<file path="src/rtl/frame_uart_dumper_pkg.sv">
// Shared types and constants for the frame UART dumper.
package frame_uart_dumper_pkg;

    // Dumper sequencer states.
    typedef enum logic [2:0] {
        ST_IDLE,
        ST_HDR,
        ST_FETCH,
        ST_SEND,
        ST_NEXT,
        ST_TRAIL,
        ST_DONE
    } state_t;

    // Frame header sync bytes, followed by WIDTH[7:0] and HEIGHT[7:0].
    localparam logic [7:0] SYNC0   = 8'hA5;
    localparam logic [7:0] SYNC1   = 8'h5A;
    localparam int         HDR_LEN = 4;

    // Address width for a range of n entries, never narrower than one bit.
    function automatic int addr_w(input int n);
        return (n > 1) ? $clog2(n) : 1;
    endfunction

endpackage

</file>
<file path="src/rtl/frame_uart_dumper_if.sv">
// Buffer read port and UART byte port between the dumper and its neighbours.
//
// Handshake: rd_x/rd_y address the buffer and rd_data follows a fixed number
// of cycles later (no valid/ready). On the UART side uart_wr_o is a one-cycle
// strobe that qualifies uart_dat_o; the master raises it only while
// uart_busy_i is low, so uart_busy_i acts as the inverse of ready and a byte
// is transferred on every cycle uart_wr_o is high.
interface frame_uart_dumper_if #(
    parameter int X_W    = 6,
    parameter int Y_W    = 5,
    parameter int DATA_W = 32
);
    logic [X_W-1:0]    rd_x;
    logic [Y_W-1:0]    rd_y;
    logic [DATA_W-1:0] rd_data;
    logic              uart_wr_o;
    logic [7:0]        uart_dat_o;
    logic              uart_busy_i;

    // The dumper side.
    modport master (
        output rd_x, rd_y, uart_wr_o, uart_dat_o,
        input  rd_data, uart_busy_i
    );

    // The frame buffer / UART side.
    modport slave (
        input  rd_x, rd_y, uart_wr_o, uart_dat_o,
        output rd_data, uart_busy_i
    );
endinterface

</file>
<file path="src/rtl/frame_uart_dumper_debounce.sv">
// Button conditioner: two-flop synchroniser, saturating debounce counter and
// a one-shot fire pulse that rearms only after the button is released.
module frame_uart_dumper_debounce #(
    parameter int DEB_BITS = 14
) (
    input  logic clk,
    input  logic rst,
    input  logic btn_i,
    output logic fire_o
);
    localparam logic [DEB_BITS-1:0] CNT_MAX = '1;

    logic [1:0]          sync_q;
    logic [DEB_BITS-1:0] cnt_q;
    logic                fire_q;

    // Bring the raw button into the clock domain.
    always_ff @(posedge clk or posedge rst) begin
        if (rst) sync_q <= '0;
        else     sync_q <= {sync_q[0], btn_i};
    end

    // Count while pressed, hold at saturation, clear on release.
    always_ff @(posedge clk or posedge rst) begin
        if (rst)                 cnt_q <= '0;
        else if (!sync_q[1])     cnt_q <= '0;
        else if (cnt_q != CNT_MAX) cnt_q <= cnt_q + 1'b1;
    end

    // Single pulse when the counter reaches saturation.
    always_ff @(posedge clk or posedge rst) begin
        if (rst) fire_q <= 1'b0;
        else     fire_q <= sync_q[1] && (cnt_q == CNT_MAX - 1'b1);
    end

    assign fire_o = fire_q;
endmodule

</file>
<file path="src/rtl/frame_uart_dumper.sv">
// Frame UART dumper: on a debounced trigger, sends a 4-byte header then every
// byte of a WIDTH x HEIGHT frame buffer (MSB byte of each word first) to the
// UART, spacing bytes by a holdoff counter. Supports continuous repeat, abort
// and status outputs.
// Optional: define FRAME_UART_DUMPER_CHECKSUM_EN to append an 8-bit payload
// sum as a trailer byte after the last pixel byte.
module frame_uart_dumper
    import frame_uart_dumper_pkg::*;
#(
    parameter int WIDTH          = 40,
    parameter int HEIGHT         = 30,
    parameter int BYTES_PER_WORD = 4,
    parameter int RD_LAT         = 1,
    parameter int HOLDOFF_BITS   = 13,
    parameter int DEB_BITS       = 14
) (
    input  logic                 sys_clk_i,
    input  logic                 areset,
    input  logic                 trigger_i,
    input  logic                 continuous_i,
    input  logic                 abort_i,
    frame_uart_dumper_if.master  bus,
    output logic                 busy_o,
    output logic                 frame_done_o,
    output state_t               dbg_state
);
    localparam int X_W    = addr_w(WIDTH);
    localparam int Y_W    = addr_w(HEIGHT);
    localparam int LANE_W = addr_w(BYTES_PER_WORD);
    localparam int HDR_W  = addr_w(HDR_LEN);
    localparam int DATA_W = 8 * BYTES_PER_WORD;

    localparam logic [X_W-1:0]    X_LAST    = X_W'(WIDTH - 1);
    localparam logic [Y_W-1:0]    Y_LAST    = Y_W'(HEIGHT - 1);
    localparam logic [LANE_W-1:0] LANE_LAST = LANE_W'(BYTES_PER_WORD - 1);
    localparam logic [HDR_W-1:0]  HDR_LAST  = HDR_W'(HDR_LEN - 1);

    state_t                  state, state_n;
    logic [X_W-1:0]          x_q;
    logic [Y_W-1:0]          y_q;
    logic [LANE_W-1:0]       lane_q;
    logic [HDR_W-1:0]        hdr_idx_q;
    logic [1:0]              wait_q;
    logic [DATA_W-1:0]       shift_q;
    logic [HOLDOFF_BITS-1:0] holdoff_q;
    logic                    wr_q, done_q;
    logic [7:0]              dat_q;

    logic       fire, ready;
    logic       emit, start_frame, hdr_step, load_word, byte_step;
    logic       col_step, row_step, done_evt;
    logic [7:0] emit_dat, hdr_byte;

`ifdef FRAME_UART_DUMPER_CHECKSUM_EN
    logic [7:0] sum_q;
`endif

    frame_uart_dumper_debounce #(.DEB_BITS(DEB_BITS)) u_debounce (
        .clk    (sys_clk_i),
        .rst    (areset),
        .btn_i  (trigger_i),
        .fire_o (fire)
    );

    // Inter-byte spacing: restart whenever the UART is busy or being written.
    always_ff @(posedge sys_clk_i or posedge areset) begin
        if (areset)                          holdoff_q <= '0;
        else if (bus.uart_busy_i || wr_q)    holdoff_q <= '0;
        else if (!(&holdoff_q))              holdoff_q <= holdoff_q + 1'b1;
    end

    assign ready = (&holdoff_q) && !bus.uart_busy_i && !wr_q;

    // Header byte selected by its index.
    always_comb begin
        case (hdr_idx_q)
            HDR_W'(0): hdr_byte = SYNC0;
            HDR_W'(1): hdr_byte = SYNC1;
            HDR_W'(2): hdr_byte = 8'(WIDTH);
            default:   hdr_byte = 8'(HEIGHT);
        endcase
    end

    // Next-state and datapath strobes; abort overrides every state but IDLE.
    always_comb begin
        state_n     = state;
        emit        = 1'b0;
        emit_dat    = 8'h00;
        start_frame = 1'b0;
        hdr_step    = 1'b0;
        load_word   = 1'b0;
        byte_step   = 1'b0;
        col_step    = 1'b0;
        row_step    = 1'b0;
        done_evt    = 1'b0;
        if (abort_i && state != ST_IDLE) begin
            state_n = ST_IDLE;
        end else begin
            case (state)
                ST_IDLE: if (fire) begin
                    start_frame = 1'b1;
                    state_n     = ST_HDR;
                end
                ST_HDR: if (ready) begin
                    emit     = 1'b1;
                    emit_dat = hdr_byte;
                    hdr_step = 1'b1;
                    if (hdr_idx_q == HDR_LAST) state_n = ST_FETCH;
                end
                ST_FETCH: if (wait_q == 2'(RD_LAT)) begin
                    load_word = 1'b1;
                    state_n   = ST_SEND;
                end
                ST_SEND: if (ready) begin
                    emit      = 1'b1;
                    emit_dat  = shift_q[DATA_W-1 -: 8];
                    byte_step = 1'b1;
                    if (lane_q == LANE_LAST) state_n = ST_NEXT;
                end
                ST_NEXT: begin
                    col_step = 1'b1;
                    if (x_q == X_LAST && y_q == Y_LAST) begin
                        state_n = ST_TRAIL;
                    end else begin
                        row_step = (x_q == X_LAST);
                        state_n  = ST_FETCH;
                    end
                end
`ifdef FRAME_UART_DUMPER_CHECKSUM_EN
                ST_TRAIL: if (ready) begin
                    emit     = 1'b1;
                    emit_dat = sum_q;
                    state_n  = ST_DONE;
                end
`else
                ST_TRAIL: state_n = ST_DONE;
`endif
                ST_DONE: begin
                    done_evt = 1'b1;
                    if (continuous_i) begin
                        start_frame = 1'b1;
                        state_n     = ST_HDR;
                    end else begin
                        state_n = ST_IDLE;
                    end
                end
                default: state_n = ST_IDLE;
            endcase
        end
    end

    // State register, frame indices, word shifter and registered UART outputs.
    always_ff @(posedge sys_clk_i or posedge areset) begin
        if (areset) begin
            state     <= ST_IDLE;
            x_q       <= '0;
            y_q       <= '0;
            lane_q    <= '0;
            hdr_idx_q <= '0;
            wait_q    <= '0;
            shift_q   <= '0;
            wr_q      <= 1'b0;
            dat_q     <= 8'h00;
            done_q    <= 1'b0;
        end else begin
            state  <= state_n;
            wr_q   <= emit;
            done_q <= done_evt;
            if (emit) dat_q <= emit_dat;
            if (start_frame) begin
                x_q       <= '0;
                y_q       <= '0;
                lane_q    <= '0;
                hdr_idx_q <= '0;
            end
            if (hdr_step) hdr_idx_q <= hdr_idx_q + 1'b1;
            if (state_n == ST_FETCH && state != ST_FETCH) wait_q <= '0;
            else if (state == ST_FETCH)                   wait_q <= wait_q + 1'b1;
            if (load_word) shift_q <= bus.rd_data;
            if (byte_step) begin
                shift_q <= shift_q << 8;
                lane_q  <= (lane_q == LANE_LAST) ? '0 : lane_q + 1'b1;
            end
            if (col_step) x_q <= (x_q == X_LAST) ? '0 : x_q + 1'b1;
            if (row_step) y_q <= y_q + 1'b1;
        end
    end

`ifdef FRAME_UART_DUMPER_CHECKSUM_EN
    // Running mod-256 sum of payload bytes, restarted with each frame.
    always_ff @(posedge sys_clk_i or posedge areset) begin
        if (areset)           sum_q <= 8'h00;
        else if (start_frame) sum_q <= 8'h00;
        else if (byte_step)   sum_q <= sum_q + shift_q[DATA_W-1 -: 8];
    end
`endif

    assign bus.rd_x       = x_q;
    assign bus.rd_y       = y_q;
    assign bus.uart_wr_o  = wr_q;
    assign bus.uart_dat_o = dat_q;
    assign busy_o         = (state != ST_IDLE);
    assign frame_done_o   = done_q;
    assign dbg_state      = state;
endmodule
</file>
<file path="src/flat_wrapper.sv">
// flat-port wrapper written by rule: the top's interface ports become plain ports
module frame_uart_dumper_flat import frame_uart_dumper_pkg::*;
#(
    parameter int WIDTH          = 40,
    parameter int HEIGHT         = 30,
    parameter int BYTES_PER_WORD = 4,
    parameter int RD_LAT         = 1,
    parameter int HOLDOFF_BITS   = 13,
    parameter int DEB_BITS       = 14
)
  (sys_clk_i, areset, trigger_i, continuous_i, abort_i, busy_o, frame_done_o, dbg_state, bus_rd_x, bus_rd_y, bus_uart_wr_o, bus_uart_dat_o, bus_rd_data, bus_uart_busy_i);
  frame_uart_dumper_if bus_i ();
  input  logic sys_clk_i;
  input  logic areset;
  input  logic trigger_i;
  input  logic continuous_i;
  input  logic abort_i;
  output logic busy_o;
  output logic frame_done_o;
  output state_t dbg_state;
  output wire logic [$bits(bus_i.rd_x)-1:0] bus_rd_x;
  output wire logic [$bits(bus_i.rd_y)-1:0] bus_rd_y;
  output wire logic [$bits(bus_i.uart_wr_o)-1:0] bus_uart_wr_o;
  output wire logic [$bits(bus_i.uart_dat_o)-1:0] bus_uart_dat_o;
  input wire logic [$bits(bus_i.rd_data)-1:0] bus_rd_data;
  input wire logic [$bits(bus_i.uart_busy_i)-1:0] bus_uart_busy_i;
  assign bus_rd_x = bus_i.rd_x;
  assign bus_rd_y = bus_i.rd_y;
  assign bus_uart_wr_o = bus_i.uart_wr_o;
  assign bus_uart_dat_o = bus_i.uart_dat_o;
  assign bus_i.rd_data = bus_rd_data;
  assign bus_i.uart_busy_i = bus_uart_busy_i;
  frame_uart_dumper #(.WIDTH(WIDTH), .HEIGHT(HEIGHT), .BYTES_PER_WORD(BYTES_PER_WORD), .RD_LAT(RD_LAT), .HOLDOFF_BITS(HOLDOFF_BITS), .DEB_BITS(DEB_BITS)) u_core (.sys_clk_i(sys_clk_i), .areset(areset), .trigger_i(trigger_i), .continuous_i(continuous_i), .abort_i(abort_i), .bus(bus_i), .busy_o(busy_o), .frame_done_o(frame_done_o), .dbg_state(dbg_state));
endmodule
</file>
<file path="config.mk">
export PLATFORM = asap7
export DESIGN_NAME = frame_uart_dumper_flat
export DESIGN_NICKNAME = d
export VERILOG_FILES = /design/src/rtl/frame_uart_dumper_pkg.sv /design/src/rtl/frame_uart_dumper_if.sv /design/src/rtl/frame_uart_dumper_debounce.sv /design/src/rtl/frame_uart_dumper.sv /design/src/flat_wrapper.sv
export SDC_FILE = /design/constraint.sdc
export NUM_CORES = 1
export LEC_CHECK = 0
export ABC_AREA = 0
export ABC_CLOCK_PERIOD_IN_PS = 390
export BUFFER_PORTS_ARGS = -buffer_cell BUFx2_ASAP7_75t_R
export CAP_MARGIN = 0
export CORE_MARGIN = 2.5
export CORE_UTILIZATION = 56
export CORNER = TC
export CTS_CLUSTER_DIAMETER = 8
export DETAILED_ROUTE_END_ITERATION = 6
export MAX_ROUTING_LAYER = M5
export PLACE_DENSITY = 0.79
export SYNTH_ARGS = -nofsm -noshare
export SYNTH_HDL_FRONTEND = slang
export SYNTH_SLANG_ARGS = --single-unit
</file>
<file path="constraint.sdc">
# times in ps, capacitances in fF
create_clock -name sys_clk_i -period 390 [get_ports sys_clk_i]
set_input_delay 19.5 -clock sys_clk_i [delete_from_list [all_inputs] [get_ports sys_clk_i]]
set_output_delay 19.5 -clock sys_clk_i [all_outputs]
set_load 2 [all_outputs]
</file>
==> results of run 1 <==
[worst min-delay path: cells and delay by family]
kind                   cells  cell delay, ps
AOI/OAI and AO/OA          1              20
and+or+nand+nor            1              13
buffers and inverters      2              31
[where the power goes]
group	internal (mW)	switching [mW]	total, mW
Combinational	0.0893	0.106	0.195
Sequential	0.274	0.0341	0.308
Clock	0.0815	0.0873	0.169
[routing by layer]
layer  up-vias  wire length (um)
M3         337               696
M7           -                 0
M4          49               162
M2        2793               488
M5           0                69
M6           0                 0
M1        1936                 -
[worst paths after layout]
| path | cells after the start | slack (ps) | startpoint | end |
|---|---|---|---|---|
| min reg2reg | 1 | 46 | u_core.u_debounce.sync_q[0] | u_core.u_debounce.sync_q[1] |
| min | 4 | 3 | bus_rd_data[21] | u_core.shift_q[21] |
| max in group asynchronous | 4 | 279 | areset | u_core.bus.rd_y[0] |
| max | 6 | 28 | u_core.holdoff_q[5] | u_core.shift_q[26] |
| min in group asynchronous | 3 | 8 | areset | u_core.shift_q[11] |
| max reg2reg | 6 | 28 | u_core.holdoff_q[5] | u_core.shift_q[26] |
[logic make-up after synthesis]
kind of cell    after synthesis  synth area share, %
other cells                   1               0.0629
simple gates                150                 20.5
flops                        92                 50.1
buf+inv                      95                 7.06
xor+xnor                     14                 3.23
compound gates              115                 19.0
[flip-flops by register name, indices dropped and copies added (netlist names), 2 cells and up]
register and cells:
u_core.holdoff_q 13, u_core.shift_q 32, u_core.bus.uart_dat_o 8, u_core.bus.rd_x 6
u_core.u_debounce.sync_q 2, u_core.bus.rd_y 5, u_core.hdr_idx_q 2, u_core.u_debounce.cnt_q 14
u_core.wait_q 2, u_core.dbg_state 3, u_core.lane_q 2
[final cells by class]
| cell class | count | area, sq um | share of cell area [%] |
|---|---|---|---|
| flip-flops and latches | 92 | 34.9 | 40.9 |
| multi-input cells | 279 | 29.7 | 34.9 |
| clock buffers | 16 | 1.79 | 2.10 |
| repair buffers | 122 | 9.08 | 10.7 |
| tie cells | 92 | 4.02 | 4.72 |
| well taps | 80 | 2.33 | 2.74 |
| inverters | 76 | 3.41 | 4.00 |
[per-stage QoR]
stage	setup slack (ps)	hold WS (ps)	cell area [sq um]	std cells	util, %
after detailed placement	30.8	25.0	79.7	690	66.7
after CTS	30.6	1.00	84.8	751	70.9
after global routing	21.3	0.373	85.2	757	71.3
after global placement	36.0	25.0	79.7	690	66.7
after floorplan	55.4	9.12	73.5	558	-
final	27.7	3.49	85.2	757	71.3
[Yosys cell counts (all sizes together)]
library cell / count
AND5: 4
AO221: 18
OR3: 18
OR4: 11
INV: 76
XNOR2: 5
XOR2: 9
OR5: 6
OA22: 7
OA21: 9
BUF: 19
OR2: 16
AO22: 3
TIEHI: 1
NAND3: 3
NAND2: 13
AOI21: 9
AO21: 36
AND2: 16
AND4: 4
AO33: 1
OA211: 10
AOI211: 3
DFFASRHQN: 92
AND3: 42
NOR3: 2
NOR2: 15
AO32: 4
OAI21: 15
==> flow_metrics.py, run 1 <==
metrics = {
    "setup_path": {
        "crit_path_end_kind": "flip-flop",
        "start_kind": "flip-flop",
        "worst_ep_arrival_time_ps": 408,
        "critPathRequiredTime_ps": 436,
        "cp_max_fo": 7,
        "path_delay_family": "simple AND/OR/NAND/NOR gates",
        "cpMostUsedCell": "OR5x1",
        "crit_buf_inv": 1,
        "path_cells": "OR4x1, OR5x1, OR5x1, BUFx3, OA22x2, OAI21x1",
        "slowest_delay_ps": 78,
        "slowest_stage": "OR5x1",
        "crit_type": "reg -> reg",
    },
    "detailed_routing": {
        "drcViolationCount": 0,
        "first_pass_iters": 4,
        "viasPerCell": 6.76,
        "routed_wl_um": 1420,
        "wl_per_cell_um": 1.87,
        "vias": 5115,
        "ant_nets": 0,
        "drt_first_iter_violations": 198,
    },
    "cells_and_area": {
        "layout_common_cells": "BUFx2, DFFASRHQNx1, TIEHIx1, INVx1, AND3x1",
        "layout_commonest_cell": "BUFx2",
        "area_delta_synth_final_pct": 22.6,
        "n_antenna_cell": 0,
        "drive_gt1_share_pct": 32.8,
        "num-nets-final": 710,
        "fillers": 616,
    },
    "global_routing": {
        "grt-ovfl-total": 0,
        "grt_pass1_vias": 4726,
        "busiest_layer": "M2",
        "use_m4_pct": 2.52,
        "grt_pass1_wl_um": 2300,
        "grt_max_degree": 65,
        "use_m2_pct": 14.5,
        "gr-usage-m3_pct": 12.6,
        "grt.total_usage_pct": 8.56,
    },
    "flow_run": {
        "drv_cap": 0,
    },
    "sta": {
        "min_period_over_period_pct": 92.9,
        "relSlewSlack_pct": 36.2,
        "fin_skew_ps": 4.36,
        "max_freq_mhz": 2760,
        "setup_violations": 0,
        "worst_slew_pin_slew_ps": 204,
        "min_period_ps": 362,
        "finalSetupTns_ps": 0,
        "rsz0062_at_grt": "no",
        "hold_viol_final": 0,
        "maxSlewViolCount": 0,
    },
    "pwr": {
        "p_per_area_nw_per_um2": 7890,
        "power.leakage_nw": 62.0,
        "power_uw": 672,
        "peakVddDrop_v": 0.00462,
    },
    "die": {
        "boundaryPins": 63,
        "fp.coreArea_sq_um": 120,
        "fp.dieW_um": 16.1,
        "initial_core_util_pct": 58.2,
        "die_area_sq_um": 261,
        "std_cell_rows": 40,
        "die_h_um": 16.1,
    },
    "place": {
        "dp_hpwl_um": 1020,
        "portBuffers": 62,
        "gp_congestion": 0.568,
    },
    "clock_network": {
        "clkLatencyLatePin_ps": 64,
        "clkSinkCount": 92,
        "cts-root-buf": "BUFx4",
        "clk_pin_slew_worst_paths_ps": 26,
        "cts_tree": "built",
        "cts_resized": 0,
        "post-cts-setup-buffer-count": 0,
        "h-tree-depth": 3,
        "cts_hold_buf": 45,
        "cts.path.max_buffers": 2,
        "numCtsBuffers": 9,
    },
    "synthesis": {
        "yosysWarnings": 1,
        "netlist_top_cells_area": "DFFASRHQNx1, AND3x1, INVx1",
        "syn_area_per_cell_sq_um": 0.149,
        "synth_cells": 467,
        "synth_cell_type_count": 37,
        "synth-seq-cells": 92,
        "netlist_area_sq_um": 69.6,
        "yosysTopAreaCell": "DFFASRHQNx1",
        "synth_top_cell_area_share_pct": 50.1,
        "yosysSeqAreaShare_pct": 50.1,
    },
    "worst_hold_path": {
        "hp-class": "in -> reg",
    },
    "status": {
        "outcome": "complete, no violations",
    },
}
Power figures use the tool's default switching activity.
==> inputs of run 2 (changes only) <==
--- a/config.mk
+++ b/config.mk
@@ -10,12 +10,13 @@
 export BUFFER_PORTS_ARGS = -buffer_cell BUFx2_ASAP7_75t_R
 export CAP_MARGIN = 0
 export CORE_MARGIN = 2.5
-export CORE_UTILIZATION = 56
+export CORE_UTILIZATION = 50
 export CORNER = TC
-export CTS_CLUSTER_DIAMETER = 8
+export CTS_CLUSTER_DIAMETER = 20
+export CTS_CLUSTER_SIZE = 30
 export DETAILED_ROUTE_END_ITERATION = 6
 export MAX_ROUTING_LAYER = M5
-export PLACE_DENSITY = 0.79
+export PLACE_DENSITY = 0.72
 export SYNTH_ARGS = -nofsm -noshare
 export SYNTH_HDL_FRONTEND = slang
 export SYNTH_SLANG_ARGS = --single-unit
==> run 2 against run 1 <==
Net effect: routed wire length increased by 3.7%; power down 0.84%; non-clock buffer count rose by 15; final area is 1.3% higher; clock power down 6%; clock skew increased by 0.28 ps; die area increased by 8.2%; worst hold slack worse by 0.40 ps; sequential power down 2%; maximum frequency fell by 0.85%; register-to-register slack worse by 3 ps; global-route usage fell by 0.27 points; critical path type unchanged; largest power group unchanged; highest routed layer unchanged.
==> flow_metrics.py, run 2 (synthesis results as in run 1) <==
metrics = {
    "setup_path": {
        "crit_buf_inv": 0,
        "reg2reg_depth": 5,
        "crit_end": "u_core.shift_q[0]",
        "ff2ff_setup_slack_ps": 25,
        "slowest_stage": "OR5x1",
        "crit_path_end_kind": "flip-flop",
        "worstSetupStartpoint": "u_core.holdoff_q[5]",
        "path_delay_family": "simple AND/OR/NAND/NOR gates",
        "slowest_delay_ps": 81,
        "crit_type": "reg -> reg",
        "path_cells": "OR4x1, OR5x1, OR5x1, AND2x4, AO32x1",
        "cpMostUsedCell": "OR5x1",
        "critPathRequiredTime_ps": 451,
        "path_depth": 5,
        "start_kind": "flip-flop",
        "worst_ep_arrival_time_ps": 427,
        "r2r-start": "u_core.holdoff_q[5]",
        "r2r_end": "u_core.shift_q[0]",
        "cp_max_fo": 25,
    },
    "cells_and_area": {
        "reg_top3": "u_core.shift_q x32, u_core.u_debounce.cnt_q x14, u_core.holdoff_q x13",
        "finalInstanceArea_sq_um": 86.4,
        "instances_no_fill": 776,
        "area_delta_synth_final_pct": 24.2,
        "fillers": 700,
        "largest_register_ffs": 32,
        "layout_commonest_cell": "BUFx2",
        "n_antenna_cell": 0,
        "top_register": "u_core.shift_q",
        "drive_gt1_share_pct": 34.2,
        "num-nets-final": 725,
        "post-route-util_pct": 65.0,
        "layout_common_cells": "BUFx2, DFFASRHQNx1, TIEHIx1, INVx1, AND3x1",
    },
    "detailed_routing": {
        "ant_nets": 0,
        "drt_first_iter_violations": 115,
        "wl_per_cell_um": 1.89,
        "vias": 5205,
        "viasPerCell": 6.71,
        "drcViolationCount": 0,
        "first_pass_iters": 4,
        "routed_wl_um": 1470,
    },
    "status": {
        "outcome": "complete, no violations",
    },
    "global_routing": {
        "grt_pass1_vias": 4816,
        "grt.total_usage_pct": 8.30,
        "grt-ovfl-total": 0,
        "grt_max_degree": 61,
        "grt_pass1_wl_um": 2370,
    },
    "clock_network": {
        "cts_tree": "built",
        "clkLatencyLatePin_ps": 66,
        "cts-root-buf": "BUFx4",
        "numCtsBuffers": 9,
        "h-tree-depth": 3,
        "clk_pin_slew_worst_paths_ps": 27,
        "cts.path.max_buffers": 2,
        "post-cts-setup-buffer-count": 0,
        "clkSinkCount": 92,
    },
    "sta": {
        "whs_ps": 3.08,
        "min_period_over_period_pct": 93.7,
        "worst_slew_pin_slew_ps": 180,
        "fin_skew_ps": 4.63,
        "rsz0062_at_grt": "no",
        "finalSetupTns_ps": 0,
        "max_freq_mhz": 2740,
        "min_period_ps": 365,
        "hold_viol_final": 0,
        "relSlewSlack_pct": 43.8,
        "setup_violations": 0,
        "maxSlewViolCount": 0,
        "worst_slack_ps": 24.7,
    },
    "flow_run": {
        "drv_cap": 0,
    },
    "die": {
        "std_cell_rows": 42,
        "fp.dieW_um": 16.8,
        "initial_core_util_pct": 52.3,
        "fp.coreArea_sq_um": 133,
        "boundaryPins": 63,
        "die_h_um": 16.8,
        "die_area_sq_um": 282,
    },
    "place": {
        "post_dp_cell_area_sq_um": 80.2,
        "placed_cells": 698,
        "dp_hpwl_um": 1080,
        "portBuffers": 62,
        "gp_congestion": 0.575,
        "dp_slack_ps": 28.4,
    },
    "worst_hold_path": {
        "hp-class": "in -> reg",
    },
    "pwr": {
        "peakVddDrop_v": 0.00386,
        "power_uw": 667,
        "p_per_area_nw_per_um2": 7720,
        "power.leakage_nw": 63.3,
    },
}
## run 2: layout make-up
| cell class | count | area, sq um | share of cell area, % |
|---|---|---|---|
| Sequential cell | 92 | 34.9 | 40.4 |
| Multi-Input combinational cell | 279 | 29.7 | 34.4 |
| Timing Repair Buffer | 137 | 10.2 | 11.8 |
| Tie cell | 92 | 4.02 | 4.66 |
| Inverter | 76 | 3.41 | 3.95 |
| Tap cell | 84 | 2.45 | 2.84 |
| Clock buffer | 13 | 1.41 | 1.64 |
| Clock inverter | 3 | 0.248 | 0.287 |
## run 2: how the worst min path moves through the flow
stage,startpoint,end,slack (ps),cells past startpoint
after floorplan,trigger_i,u_core.u_debounce.sync_q[0],9,0
after global placement,trigger_i,u_core.u_debounce.sync_q[0],25,1
after detailed placement,trigger_i,u_core.u_debounce.sync_q[0],25,1
after CTS,bus_rd_data[23],u_core.shift_q[23],0.08,4
after global routing,bus_rd_data[13],u_core.shift_q[13],0.04,4
final,bus_rd_data[13],u_core.shift_q[13],3,4
## run 2: worst reg2reg max path, stage by stage (launching register included)
cell and delay [ps]:
DFFASRHQNx1 76, OR4x1 51, OR5x1 60, OR5x1 81, AND2x4 51, AO32x1 43
## run 2: power by group
part           internal (mW)  total [mW]  switching, mW
sequential             0.274       0.303         0.0290
combinational         0.0926       0.205          0.112
clock                 0.0672       0.159         0.0917
total                  0.434       0.667          0.233
## run 2: layer usage
metal	up-vias	wire, um	track usage (%)
M7	-	0	-
M2	2851	506	13.4
M3	323	725	12.4
M5	0	85	2.92
M6	0	0	-
M1	1966	-	-
M4	65	153	2.42
## run 2: what timing repair did
action,in CTS,in global routing
hold buffers,55,7
gates resized for setup,0,0
endpoints found under the setup margin,0,0
hold endpoints to repair,95,7
